File: src/rtl/cpu_pkg.sv
// Shared encodings for the multicycle CPU: control FSM states, opcodes and
// datapath mux/ALU select codes used by both the control unit and the datapath.
package cpu_pkg;

  typedef enum logic [3:0] {
    StReset,
    StFetch,
    StDecode,
    StExecR,
    StExecI,
    StMemAddr,
    StMemRead,
    StMemWb,
    StMemWrite,
    StRWb,
    StBranch,
    StJump,
    StHalt,
    StIllegal
  } state_e;

  localparam int unsigned OpRType = 'h00;
  localparam int unsigned OpAddi  = 'h01;
  localparam int unsigned OpLw    = 'h02;
  localparam int unsigned OpSw    = 'h03;
  localparam int unsigned OpBeq   = 'h04;
  localparam int unsigned OpBne   = 'h05;
  localparam int unsigned OpJmp   = 'h06;
  localparam int unsigned OpHalt  = 'h7F;

  typedef enum logic [2:0] {
    AluAdd   = 3'd0,
    AluSub   = 3'd1,
    AluFunct = 3'd2
  } alu_op_e;

  typedef enum logic [1:0] {
    SrcBReg   = 2'd0,
    SrcBTwo   = 2'd1,
    SrcBImm   = 2'd2
  } alu_src_b_e;

  typedef enum logic [1:0] {
    PcSrcAlu    = 2'd0,
    PcSrcAluOut = 2'd1,
    PcSrcJump   = 2'd2
  } pc_src_e;

endpackage

File: src/rtl/control_unit.sv
// Moore control FSM for the multicycle CPU, with a sticky illegal-opcode flag
// and a retired-instruction counter.
module control_unit
  import cpu_pkg::*;
#(
  parameter int unsigned OPW = 7
) (
  input  logic           CLK,
  input  logic           RST_n,
  input  logic [OPW-1:0] opcode,
  input  logic           alu_zero,
  output logic           PCWrite,
  output logic           IRWrite,
  output logic           IorD,
  output logic           MemWrite,
  output logic           RegWrite,
  output logic           MemToReg,
  output logic           ALUSrcA,
  output logic [1:0]     ALUSrcB,
  output logic [2:0]     ALUOp,
  output logic [1:0]     PCSource,
  output logic           illegal,
  output logic [15:0]    retired
);

  state_e      state_q, state_d;
  logic        is_bne_q;
  logic        illegal_q;
  logic [15:0] retired_q;
  logic        retire;

  // Every completing state returns to FETCH, so leaving one retires an instruction.
  assign retire = state_q inside {StRWb, StMemWb, StMemWrite, StBranch, StJump};

  always_ff @(posedge CLK or negedge RST_n) begin
    if (!RST_n) begin
      state_q   <= StReset;
      is_bne_q  <= 1'b0;
      illegal_q <= 1'b0;
      retired_q <= 16'h0000;
    end else begin
      state_q <= state_d;
      // Branch sense is latched at DECODE so opcode may change afterwards.
      if (state_q == StDecode) is_bne_q <= (opcode == OPW'(OpBne));
      if (state_d == StIllegal) illegal_q <= 1'b1;
      if (retire) retired_q <= retired_q + 16'd1;
    end
  end

  always_comb begin
    state_d = state_q;
    unique case (state_q)
      StReset:  state_d = StFetch;
      StFetch:  state_d = StDecode;
      StDecode: begin
        if      (opcode == OPW'(OpRType)) state_d = StExecR;
        else if (opcode == OPW'(OpAddi))  state_d = StExecI;
        else if (opcode == OPW'(OpLw))    state_d = StMemAddr;
        else if (opcode == OPW'(OpSw))    state_d = StMemAddr;
        else if (opcode == OPW'(OpBeq))   state_d = StBranch;
        else if (opcode == OPW'(OpBne))   state_d = StBranch;
        else if (opcode == OPW'(OpJmp))   state_d = StJump;
        else if (opcode == OPW'(OpHalt))  state_d = StHalt;
        else                              state_d = StIllegal;
      end
      StExecR:    state_d = StRWb;
      StExecI:    state_d = StRWb;
      StMemAddr: begin
        if      (opcode == OPW'(OpLw)) state_d = StMemRead;
        else if (opcode == OPW'(OpSw)) state_d = StMemWrite;
        else                           state_d = StIllegal;
      end
      StMemRead:  state_d = StMemWb;
      StMemWb:    state_d = StFetch;
      StMemWrite: state_d = StFetch;
      StRWb:      state_d = StFetch;
      StBranch:   state_d = StFetch;
      StJump:     state_d = StFetch;
      StHalt:     state_d = StHalt;
      StIllegal:  state_d = StIllegal;
      default:    state_d = StIllegal;
    endcase
  end

  always_comb begin
    PCWrite  = 1'b0;
    IRWrite  = 1'b0;
    IorD     = 1'b0;
    MemWrite = 1'b0;
    RegWrite = 1'b0;
    MemToReg = 1'b0;
    ALUSrcA  = 1'b0;
    ALUSrcB  = SrcBReg;
    ALUOp    = AluAdd;
    PCSource = PcSrcAlu;
    unique case (state_q)
      StFetch: begin
        IRWrite = 1'b1;
        PCWrite = 1'b1;
        ALUSrcB = SrcBTwo;
      end
      StDecode: ALUSrcB = SrcBImm;
      StExecR: begin
        ALUSrcA = 1'b1;
        ALUOp   = AluFunct;
      end
      StExecI, StMemAddr: begin
        ALUSrcA = 1'b1;
        ALUSrcB = SrcBImm;
      end
      StMemRead: IorD = 1'b1;
      StMemWb: begin
        RegWrite = 1'b1;
        MemToReg = 1'b1;
      end
      StMemWrite: begin
        IorD     = 1'b1;
        MemWrite = 1'b1;
      end
      StRWb: RegWrite = 1'b1;
      StBranch: begin
        ALUSrcA  = 1'b1;
        ALUOp    = AluSub;
        PCSource = PcSrcAluOut;
        PCWrite  = is_bne_q ? ~alu_zero : alu_zero;
      end
      StJump: begin
        PCSource = PcSrcJump;
        PCWrite  = 1'b1;
      end
      default: ;
    endcase
  end

  assign illegal = illegal_q;
  assign retired = retired_q;

endmodule

File: config.mk
export PLATFORM = asap7
export DESIGN_NAME = control_unit
export DESIGN_NICKNAME = d
export VERILOG_FILES = /design/src/rtl/cpu_pkg.sv /design/src/rtl/control_unit.sv
export SDC_FILE = /design/constraint.sdc
export NUM_CORES = 1
export LEC_CHECK = 0
export ABC_AREA = 1
export BUFFER_PORTS_ARGS = -buffer_cell BUFx4_ASAP7_75t_R
export CORE_MARGIN = 1
export CORE_UTILIZATION = 54
export CORNER = WC
export CTS_CLUSTER_SIZE = 30
export DETAILED_ROUTE_END_ITERATION = 6
export PLACE_DENSITY = 0.81
export SLEW_MARGIN = 15
export SYNTH_ARGS = -nofsm -noshare
export SYNTH_HDL_FRONTEND = slang
export SYNTH_SLANG_ARGS = --single-unit
File: constraint.sdc
# times in ps, capacitances in fF
create_clock -name CLK -period 430 [get_ports CLK]
set_input_delay 43 -clock CLK [delete_from_list [all_inputs] [get_ports CLK]]
set_output_delay 43 -clock CLK [all_outputs]
set_load 5 [all_outputs]
==> impl_metrics.json, run 1 <==
{
  "grt_pass1_vias": 1670,
  "hold_slack_ps": 25.5,
  "grt_usage_pct": 7.91,
  "ys_seq_elements": 22,
  "final_cell_mix": "32 x BUFx4, 27 x INVx1, 22 x DFFASRHQNx1, 22 x TIEHIx1, 15 x NOR2x1",
  "syn_area_um2": 22.4,
  "viasPerCell": 5.53,
  "wirelength_um": 425,
  "async_reset_ff_share_pct": 100,
  "worst_path_max_delay_cell": "DFFASRHQNx1",
  "fin_util_pct": 78.4,
  "syn_to_final_growth_pct": 38.6,
  "cpPeakStageDelay_ps": 128,
  "setup.worst_path.start_class": "register",
  "finalPower_mw": 0.276,
  "final-setup-viol-count": 1,
  "stdcell_area_um2": 31.0,
  "r2r_cells": 8,
  "hold_start": "opcode[0]",
  "relSlewSlack_pct": 54.1,
  "rsz0062_at_grt": "true",
  "setup_ws_ps": -7.47,
  "dp_slack_ps": 14.6,
  "cp-end-kind": "output pin",
  "wl_per_cell_um": 1.45,
  "yosysSeqAreaShare_pct": 37.2,
  "clock_sinks": 22,
  "fin_cells": 294,
  "r2r_start": "state_q[3]",
  "postSynthCellCount": 169,
  "cp_max_fo": 3,
  "critPathRequiredTime_ps": 387,
  "hold_class": "input pin to register",
  "num_antenna_cells": 0,
  "hold_viol_final": 0,
  "die_h_um": 8.44,
  "violations": "setup timing",
  "dp.cells": 272,
  "path_cells": "BUFx6f -> AND2x4 -> AND3x4 -> AO221x1 -> BUFx6f",
  "io_buffers": 39,
  "clkTransAtPathRegs_ps": 58,
  "p_per_area_nw_per_um2": 8900,
  "first_pass_iters": 4,
  "skew_ps": 7.97,
  "post_synth.cell_area_avg_um2": 0.133,
  "drv_slew": 0,
  "grt_pass1_wl_um": 715,
  "status": "finished, violations left",
  "layout-drive-gt1-share_pct": 44.0,
  "finalCritPeriodShare_pct": 102,
  "clock_latency_ps": 72,
  "worstPathArrival_ps": 394,
  "fin_crit_ps": 437,
  "path_class": "register to output pin",
  "ioPinCount": 41,
  "finalNetCount": 259,
  "cpMostUsedCell": "BUFx6f",
  "grt_max_degree": 23,
  "gp_congestion": 0.492,
  "ys.flop_type": "DFFASRHQNx1",
  "htreeDepth": 1,
  "crit_family": "flip-flops",
  "core_um2": 39.6,
  "cp_num_buf_inv": 2,
  "cts_root_buf": "BUFx2",
  "drt_iter0_drc": 30,
  "cp.depth": 5,
  "tightest_slew_ps": 147,
  "overflow": 0,
  "final.setup.tns_ps": -7.47,
  "cp-startpoint": "state_q[3]",
  "ant_nets": 0,
  "hpwl_um": 323,
  "yosys_warnings": 1,
  "drc_errors": 0,
  "final_common_cell": "BUFx4",
  "start_util_pct": 56.6,
  "clockBufferDepth": 2,
  "cts_tree": "done",
  "vdd_drop_max_uv": 2700,
  "die_area_um2": 71.2,
  "drv_cap": 0,
  "fillers": 196,
  "die_w_um": 8.44,
  "synth.distinct_cells": 32,
  "rows": 23,
  "dpl_cell_area_um2": 28.4,
  "vias": 1627,
  "p_leak_nw": 401,
  "hold_depth": 3,
  "fmax_mhz": 2290,
  "cts_made_buffers": 3
}
==> worst min-delay path: stages <==
cell and delay, ps:
BUFx4 36, AND3x1 25, AO21x1 26
==> sequential cells by signal, summed over array words and instances, names as in the netlist <==
signal    count
retired      16
state_q       4
illegal       1
is_bne_q      1
==> area by class of cell <==
class	instances	area [um^2]	area share, %
tie	23	1.01	3.24
clock inverter	1	0.0729	0.235
inverter	32	1.55	4.98
clock buffer	3	0.219	0.705
sequential	22	8.34	26.9
tap	46	1.34	4.32
multi-input combinational	107	12.3	39.7
timing repair buffer	60	6.20	20.0
==> final timing paths <==
kind / to / slack (ps)
worst max-delay path: PCWrite / -7
worst min-delay path: is_bne_q / 26
worst max register to register: retired[14] / 2
worst min register to register: illegal / 80
max in group asynchronous: retired[7] / 352
min in group asynchronous: retired[6] / 36
==> routing by layer <==
metal	vias up	track usage, %	routed length [um]
M2	868	15.5	141
M7	-	0	0
M6	0	0	0
M1	651	-	-
M5	0	3.15	23
M3	82	17.8	227
M4	26	1.98	33
==> synthesized netlist by cell type (2+ instances only) <==
cell type    number  share of area, %
DFFASRHQNx1      22                37
NAND3x1           3               2.1
AO21x1           11               4.3
NOR2x2            4               2.6
AND3x1            6               2.3
INVx2             3              0.78
AOI211x1          3               2.3
XOR2x2           10               7.2
OA21x2            2              0.91
AND2x2           12               4.7
OR2x2             3               1.2
INVx1            27               5.3
NOR2x1           15               5.9
BUFx2             5               1.6
NOR3x1            2               1.4
NAND2x1          12               4.7
NAND2x2           3               2.0
OAI21x1           7               3.6
AOI21x1           4               2.1
OR3x1             3               1.2
==> report_power, final <==
part	switching [mW]	total [mW]	internal, mW
combinational	0.0988	0.195	0.0957
sequential	0.0103	0.0603	0.0499
clock	0.0148	0.0213	0.00648
total	0.124	0.276	0.152
==> kinds of logic after synthesis <==
| group | share of synthesized area, % |
|---|---|
| AND/OR/NAND/NOR | 30.3 |
| buffers and inverters | 8.92 |
| AO/OA/AOI/OAI | 14.5 |
| flip-flops | 37.2 |
| XOR/XNOR | 8.66 |
| other | 0.391 |
==> timing repair <==
action,in CTS,in global routing
pin swaps,6,7
setup endpoints to repair,5,9
hold endpoints to repair,22,0
setup buffers,14,2
gates resized for setup,11,17
hold buffers,2,0
Note: power is estimated with default switching activity, not from simulation.
==> run 2, diff against run 1 <==
CORE_ASPECT_RATIO = 1.25   (was default)
==> run 2 against run 1 <==
  * Sequential power is essentially flat
  * Maximum frequency shrank 2.2%
  * The run still ends with setup timing unresolved
  * Via count grew 5.7%
  * Critical path depth is the same
  * Wire length grew 16%
  * First-iteration DRC count shrank 33%
  * Die area grew 0.25%
  * Flip-flop and latch count is the same
  * Clock power grew 23%
==> impl_metrics.json, run 2 (same netlist as run 1, synthesis figures left out) <==
{
  "grt_pass1_vias": 1659,
  "fmax_mhz": 2240,
  "grt_pass1_wl_um": 761,
  "clkTransAtPathRegs_ps": 58,
  "drv_cap": 0,
  "internal-power_mw": 0.158,
  "reg2reg_slack_ps": 2,
  "grt_max_degree": 23,
  "clock_latency_ps": 71,
  "htreeDepth": 1,
  "overflow": 0,
  "ant_nets": 0,
  "syn_to_final_growth_pct": 42.6,
  "clock_sinks": 22,
  "cp_max_fo": 3,
  "cts_tree": "done",
  "finalPower_mw": 0.285,
  "worstPathArrival_ps": 404,
  "status": "finished, violations left",
  "p_per_area_nw_per_um2": 8930,
  "clockBufferDepth": 2,
  "wirelength_um": 493,
  "tightest_slew_ps": 146,
  "p_sw_mw": 0.127,
  "num_antenna_cells": 0,
  "vias": 1719,
  "relSlewSlack_pct": 54.5,
  "start_util_pct": 55.7,
  "final_cell_mix": "31 x BUFx4, 27 x INVx1, 22 x DFFASRHQNx1, 22 x TIEHIx1, 17 x BUFx2",
  "setup.worst_path.start_class": "register",
  "first_pass_iters": 2,
  "drv_slew": 0,
  "core_um2": 40.2,
  "drt_iter0_drc": 20,
  "viasPerCell": 5.62,
  "finalCritPeriodShare_pct": 104,
  "cts_made_buffers": 3,
  "gp_congestion": 0.497,
  "finalNetCount": 265,
  "violations": "setup timing",
  "comb_power_share_pct": 69.8,
  "path_class": "register to output pin",
  "fin_crit_ps": 447,
  "rsz0062_at_grt": "true",
  "hold_viol_final": 0,
  "layout-drive-gt1-share_pct": 45.3,
  "largest_register_ffs": 16,
  "setup_ws_ps": -17.3,
  "cts_root_buf": "BUFx2",
  "drc_errors": 0,
  "hpwl_um": 371,
  "io_buffers": 39,
  "ioPinCount": 41,
  "skew_ps": 6.59,
  "vdd_drop_max_uv": 5180,
  "die_h_um": 9.20,
  "rows": 26,
  "grt_usage_pct": 8.40,
  "hold_class": "input pin to register",
  "pwr-share-seq_pct": 21.1,
  "fillers": 192,
  "hold_slack_ps": 25.2,
  "critPathRequiredTime_ps": 387,
  "final_common_cell": "BUFx4",
  "final-setup-viol-count": 5,
  "p_leak_nw": 423,
  "switching_share_pct": 44.6,
  "clkPwrFrac_pct": 9.1,
  "wl_per_cell_um": 1.61,
  "die_w_um": 7.76,
  "die_area_um2": 71.4,
  "cp-end-kind": "output pin"
}
run 2: cell types whose count changed in the layout (fill, tap and decap cells not counted):
cell    before  now
BUFx2       12   17
BUFx6f      10   13
BUFx3        8    6
BUFx4       32   31
BUFx4f       1    2
BUFx8        0    1
INVx4        2    1
run 2: power by group through the flow:
| stage | Combinational [mW] | Clock (mW) | Sequential (mW) |
|---|---|---|---|
| 3_3_place_gp | 0.154 | 0 | 0.0628 |
| 6_report | 0.199 | 0.0261 | 0.0602 |
| 4_1_cts | 0.185 | 0.0265 | 0.0598 |
| 2_1_floorplan | 0.120 | 0 | 0.0609 |
| 5_1_grt | 0.206 | 0.0274 | 0.0610 |
| 3_5_place_dp | 0.157 | 0 | 0.0633 |
run 2: final cells by class:
type / instances / area (um^2) / share of cell area (%)
multi-input cells: 107 / 12.3 / 38.6
flip-flops and latches: 22 / 8.34 / 26.1
repair buffers: 66 / 6.84 / 21.4
inverters: 32 / 1.53 / 4.79
well taps: 52 / 1.52 / 4.75
tie cells: 23 / 1.01 / 3.15
clock buffers: 4 / 0.394 / 1.23
run 2: final timing paths:
check                            from           to  cells after the start
setup / recovery           state_q[3]      PCWrite                      5
hold reg to reg               illegal      illegal                      1
max in group asynchronous       RST_n   retired[2]                      3
min in group asynchronous       RST_n  retired[10]                      3
hold / removal              opcode[0]     is_bne_q                      3
setup reg to reg           state_q[1]  retired[15]                      8
run 2: through the flow:
step	std cells	instance area (um^2)	TNS (ps)	setup slack, ps	utilization [%]
2_1_floorplan	190	23.3	0	20.8	-
3_3_place_gp	278	28.5	0	24.7	71.0
3_5_place_dp	278	28.5	0	15.1	71.0
4_1_cts	298	30.7	-11.7	-11.7	76.5
5_1_grt	306	31.9	-134	-27.1	79.5
6_report	306	31.9	-34.9	-17.3	79.5
run 2: repair_timing:
item,CTS,global route
endpoints found under the hold margin,22,0
hold buffers,2,0
resized for setup,13,16
setup endpoints to repair,5,13
pin swaps,6,10
setup buffers,14,8
run 2: layer usage:
layer  wire, um  part of all wire [%]  global-route usage [%]  vias to the layer above
M1            -                     -                       -                      665
M2          149                    30                    15.2                      924
M3          278                    56                    19.4                      101
M4           40                   8.1                    2.08                       29
M5           24                   4.9                    3.55                        0
M6            0                     0                       0                        0
M7            0                     0                       0                        -
run 2: critical path: stages, from the launching register on:
cell,delay [ps]
DFFASRHQNx1,132
BUFx6f,46
AND2x4,31
AND3x4,36
AO221x1,53
BUFx6f,34
==> run 3, diff against run 2 <==
MAX_ROUTING_LAYER = M5   (was default)
PLACE_DENSITY = 0.8   (was 0.81)
==> run 3 against run 2 <==
  * Global-route usage up 1.2 points
  * Via count fell by 4.4%
  * Sequential share of layout area is 0.60 points higher
  * Sequential power decreased by 3%
  * The flow still finishes with violations (setup timing)
  * Critical path depth stayed put
  * Utilization fell by 1.8 points
  * Flip-flop and latch count is the same
  * Die area unchanged
  * Cell count decreased by 0.65%
  * Largest cell class unchanged
  * Critical endpoint unchanged
  * Combinational power decreased by 5%
==> impl_metrics.json, run 3 (same netlist as run 1, synthesis figures left out) <==
{
  "path_class": "register to output pin",
  "die_area_um2": 71.4,
  "finalNetCount": 263,
  "dpl_cell_area_um2": 28.5,
  "first_pass_iters": 2,
  "clock_sinks": 22,
  "cp_num_buf_inv": 2,
  "grt_max_degree": 23,
  "wirelength_um": 415,
  "rsz0062_at_grt": "true",
  "overflow": 0,
  "clockBufferDepth": 2,
  "r2r-end": "retired[14]",
  "r2r_start": "state_q[3]",
  "cp.depth": 5,
  "clock_latency_ps": 72,
  "relSlewSlack_pct": 55.0,
  "status": "finished, violations left",
  "cp_max_fo": 3,
  "cp-end-kind": "output pin",
  "r2r_cells": 8,
  "vias": 1644,
  "vdd_drop_max_uv": 5420,
  "hold_class": "input pin to register",
  "fin_crit_ps": 433,
  "worstPathArrival_ps": 390,
  "die_h_um": 9.20,
  "wl_m4_um": 29,
  "fmax_mhz": 2310,
  "hold_viol_final": 0,
  "die_w_um": 7.76,
  "num_antenna_cells": 0,
  "final-setup-viol-count": 1,
  "path_cells": "BUFx6f -> AND2x4 -> AND3x4 -> AO221x1 -> BUFx6f",
  "syn_to_final_growth_pct": 39.5,
  "ioPinCount": 41,
  "crit_family": "flip-flops",
  "drv_slew": 0,
  "finalPower_mw": 0.269,
  "grt_pass1_vias": 1601,
  "worst_path_max_delay_cell": "DFFASRHQNx1",
  "ant_nets": 0,
  "clkTransAtPathRegs_ps": 61,
  "dp_slack_ps": 14.5,
  "core_um2": 40.2,
  "layout-drive-gt1-share_pct": 44.8,
  "cpPeakStageDelay_ps": 126,
  "drt_iter0_drc": 28,
  "fin_util_pct": 77.7,
  "gp_congestion": 0.528,
  "cts_made_buffers": 3,
  "start_util_pct": 55.7,
  "wl_m2_um": 142,
  "rows": 26,
  "tightest_slew_ps": 144,
  "reg2reg_slack_ps": 1,
  "cpMostUsedCell": "BUFx6f",
  "violations": "setup timing",
  "route.m3.wl_um": 229,
  "skew_ps": 7.06,
  "crit_end": "PCWrite",
  "io_buffers": 39,
  "drv_cap": 0,
  "wl_per_cell_um": 1.37,
  "drc_errors": 0,
  "p_per_area_nw_per_um2": 8630,
  "cts_root_buf": "BUFx2",
  "largest_register_ffs": 16,
  "htreeDepth": 1,
  "cp-startpoint": "state_q[3]",
  "p_leak_nw": 397,
  "cts_tree": "done",
  "setup_ws_ps": -3.36,
  "hpwl_um": 337,
  "grt_pass1_wl_um": 690,
  "finalCritPeriodShare_pct": 101,
  "critPathRequiredTime_ps": 387,
  "final_common_cell": "BUFx4",
  "setup.worst_path.start_class": "register",
  "stdcell_area_um2": 31.2,
  "viasPerCell": 5.41,
  "grt_usage_pct": 9.57,
  "final_cell_mix": "33 x BUFx4, 27 x INVx1, 22 x DFFASRHQNx1, 22 x TIEHIx1"
}
run 3: worst register-to-register path: stages, from the launching register on:
cell         delay [ps]
DFFASRHQNx1         126
BUFx6f               44
NOR2x2               28
INVx3                20
BUFx3                31
AOI21x1              40
AND4x2               75
NAND2x1              21
AOI21x1              19
run 3: what timing repair did:
action,4_1_cts,5_1_grt
endpoints found under the hold margin,22,0
pin swaps,7,7
setup buffers,12,8
setup endpoints to repair,6,10
resized for setup,13,7
hold buffers,2,0
run 3: worst min path at each step:
| stage | start | to | cells past startpoint |
|---|---|---|---|
| floorplan | RST_n | illegal | 0 |
| global placement | RST_n | retired[6] | 1 |
| detailed placement | RST_n | retired[6] | 1 |
| CTS | opcode[0] | is_bne_q | 3 |
| global route | opcode[0] | is_bne_q | 3 |
| finish | opcode[0] | is_bne_q | 3 |
run 3: layer usage:
metal,track usage [%],up-vias,share of wire [%]
M3,17.1,88,55
M5,2.56,0,3.4
M4,1.25,22,7.0
M2,14.3,874,34
M6,-,0,0
M7,-,-,0
M1,-,660,-
run 3: report_power, final:
group          total, mW  internal (mW)  switching, mW
Combinational      0.189         0.0908         0.0983
Clock             0.0216        0.00650         0.0151
Sequential        0.0584         0.0499        0.00845
Total              0.269          0.147          0.122
run 3: stage by stage:
step	hold slack (ps)	cells	setup TNS (ps)
after CTS	23.2	296	-3.76
after detailed placement	63.9	278	0
after floorplan	14.8	190	0
after global routing	23.0	304	-27.9
after global placement	63.4	278	0
final	24.4	304	-3.36
run 3: cell type report:
cell class	count	area [um^2]
Inverter	32	1.53
Timing Repair Buffer	64	6.28
Clock inverter	1	0.0729
Tie cell	23	1.01
Sequential cell	22	8.34
Clock buffer	3	0.219
Fill cell	196	8.95
Tap cell	52	1.52
Multi-Input combinational cell	107	12.3
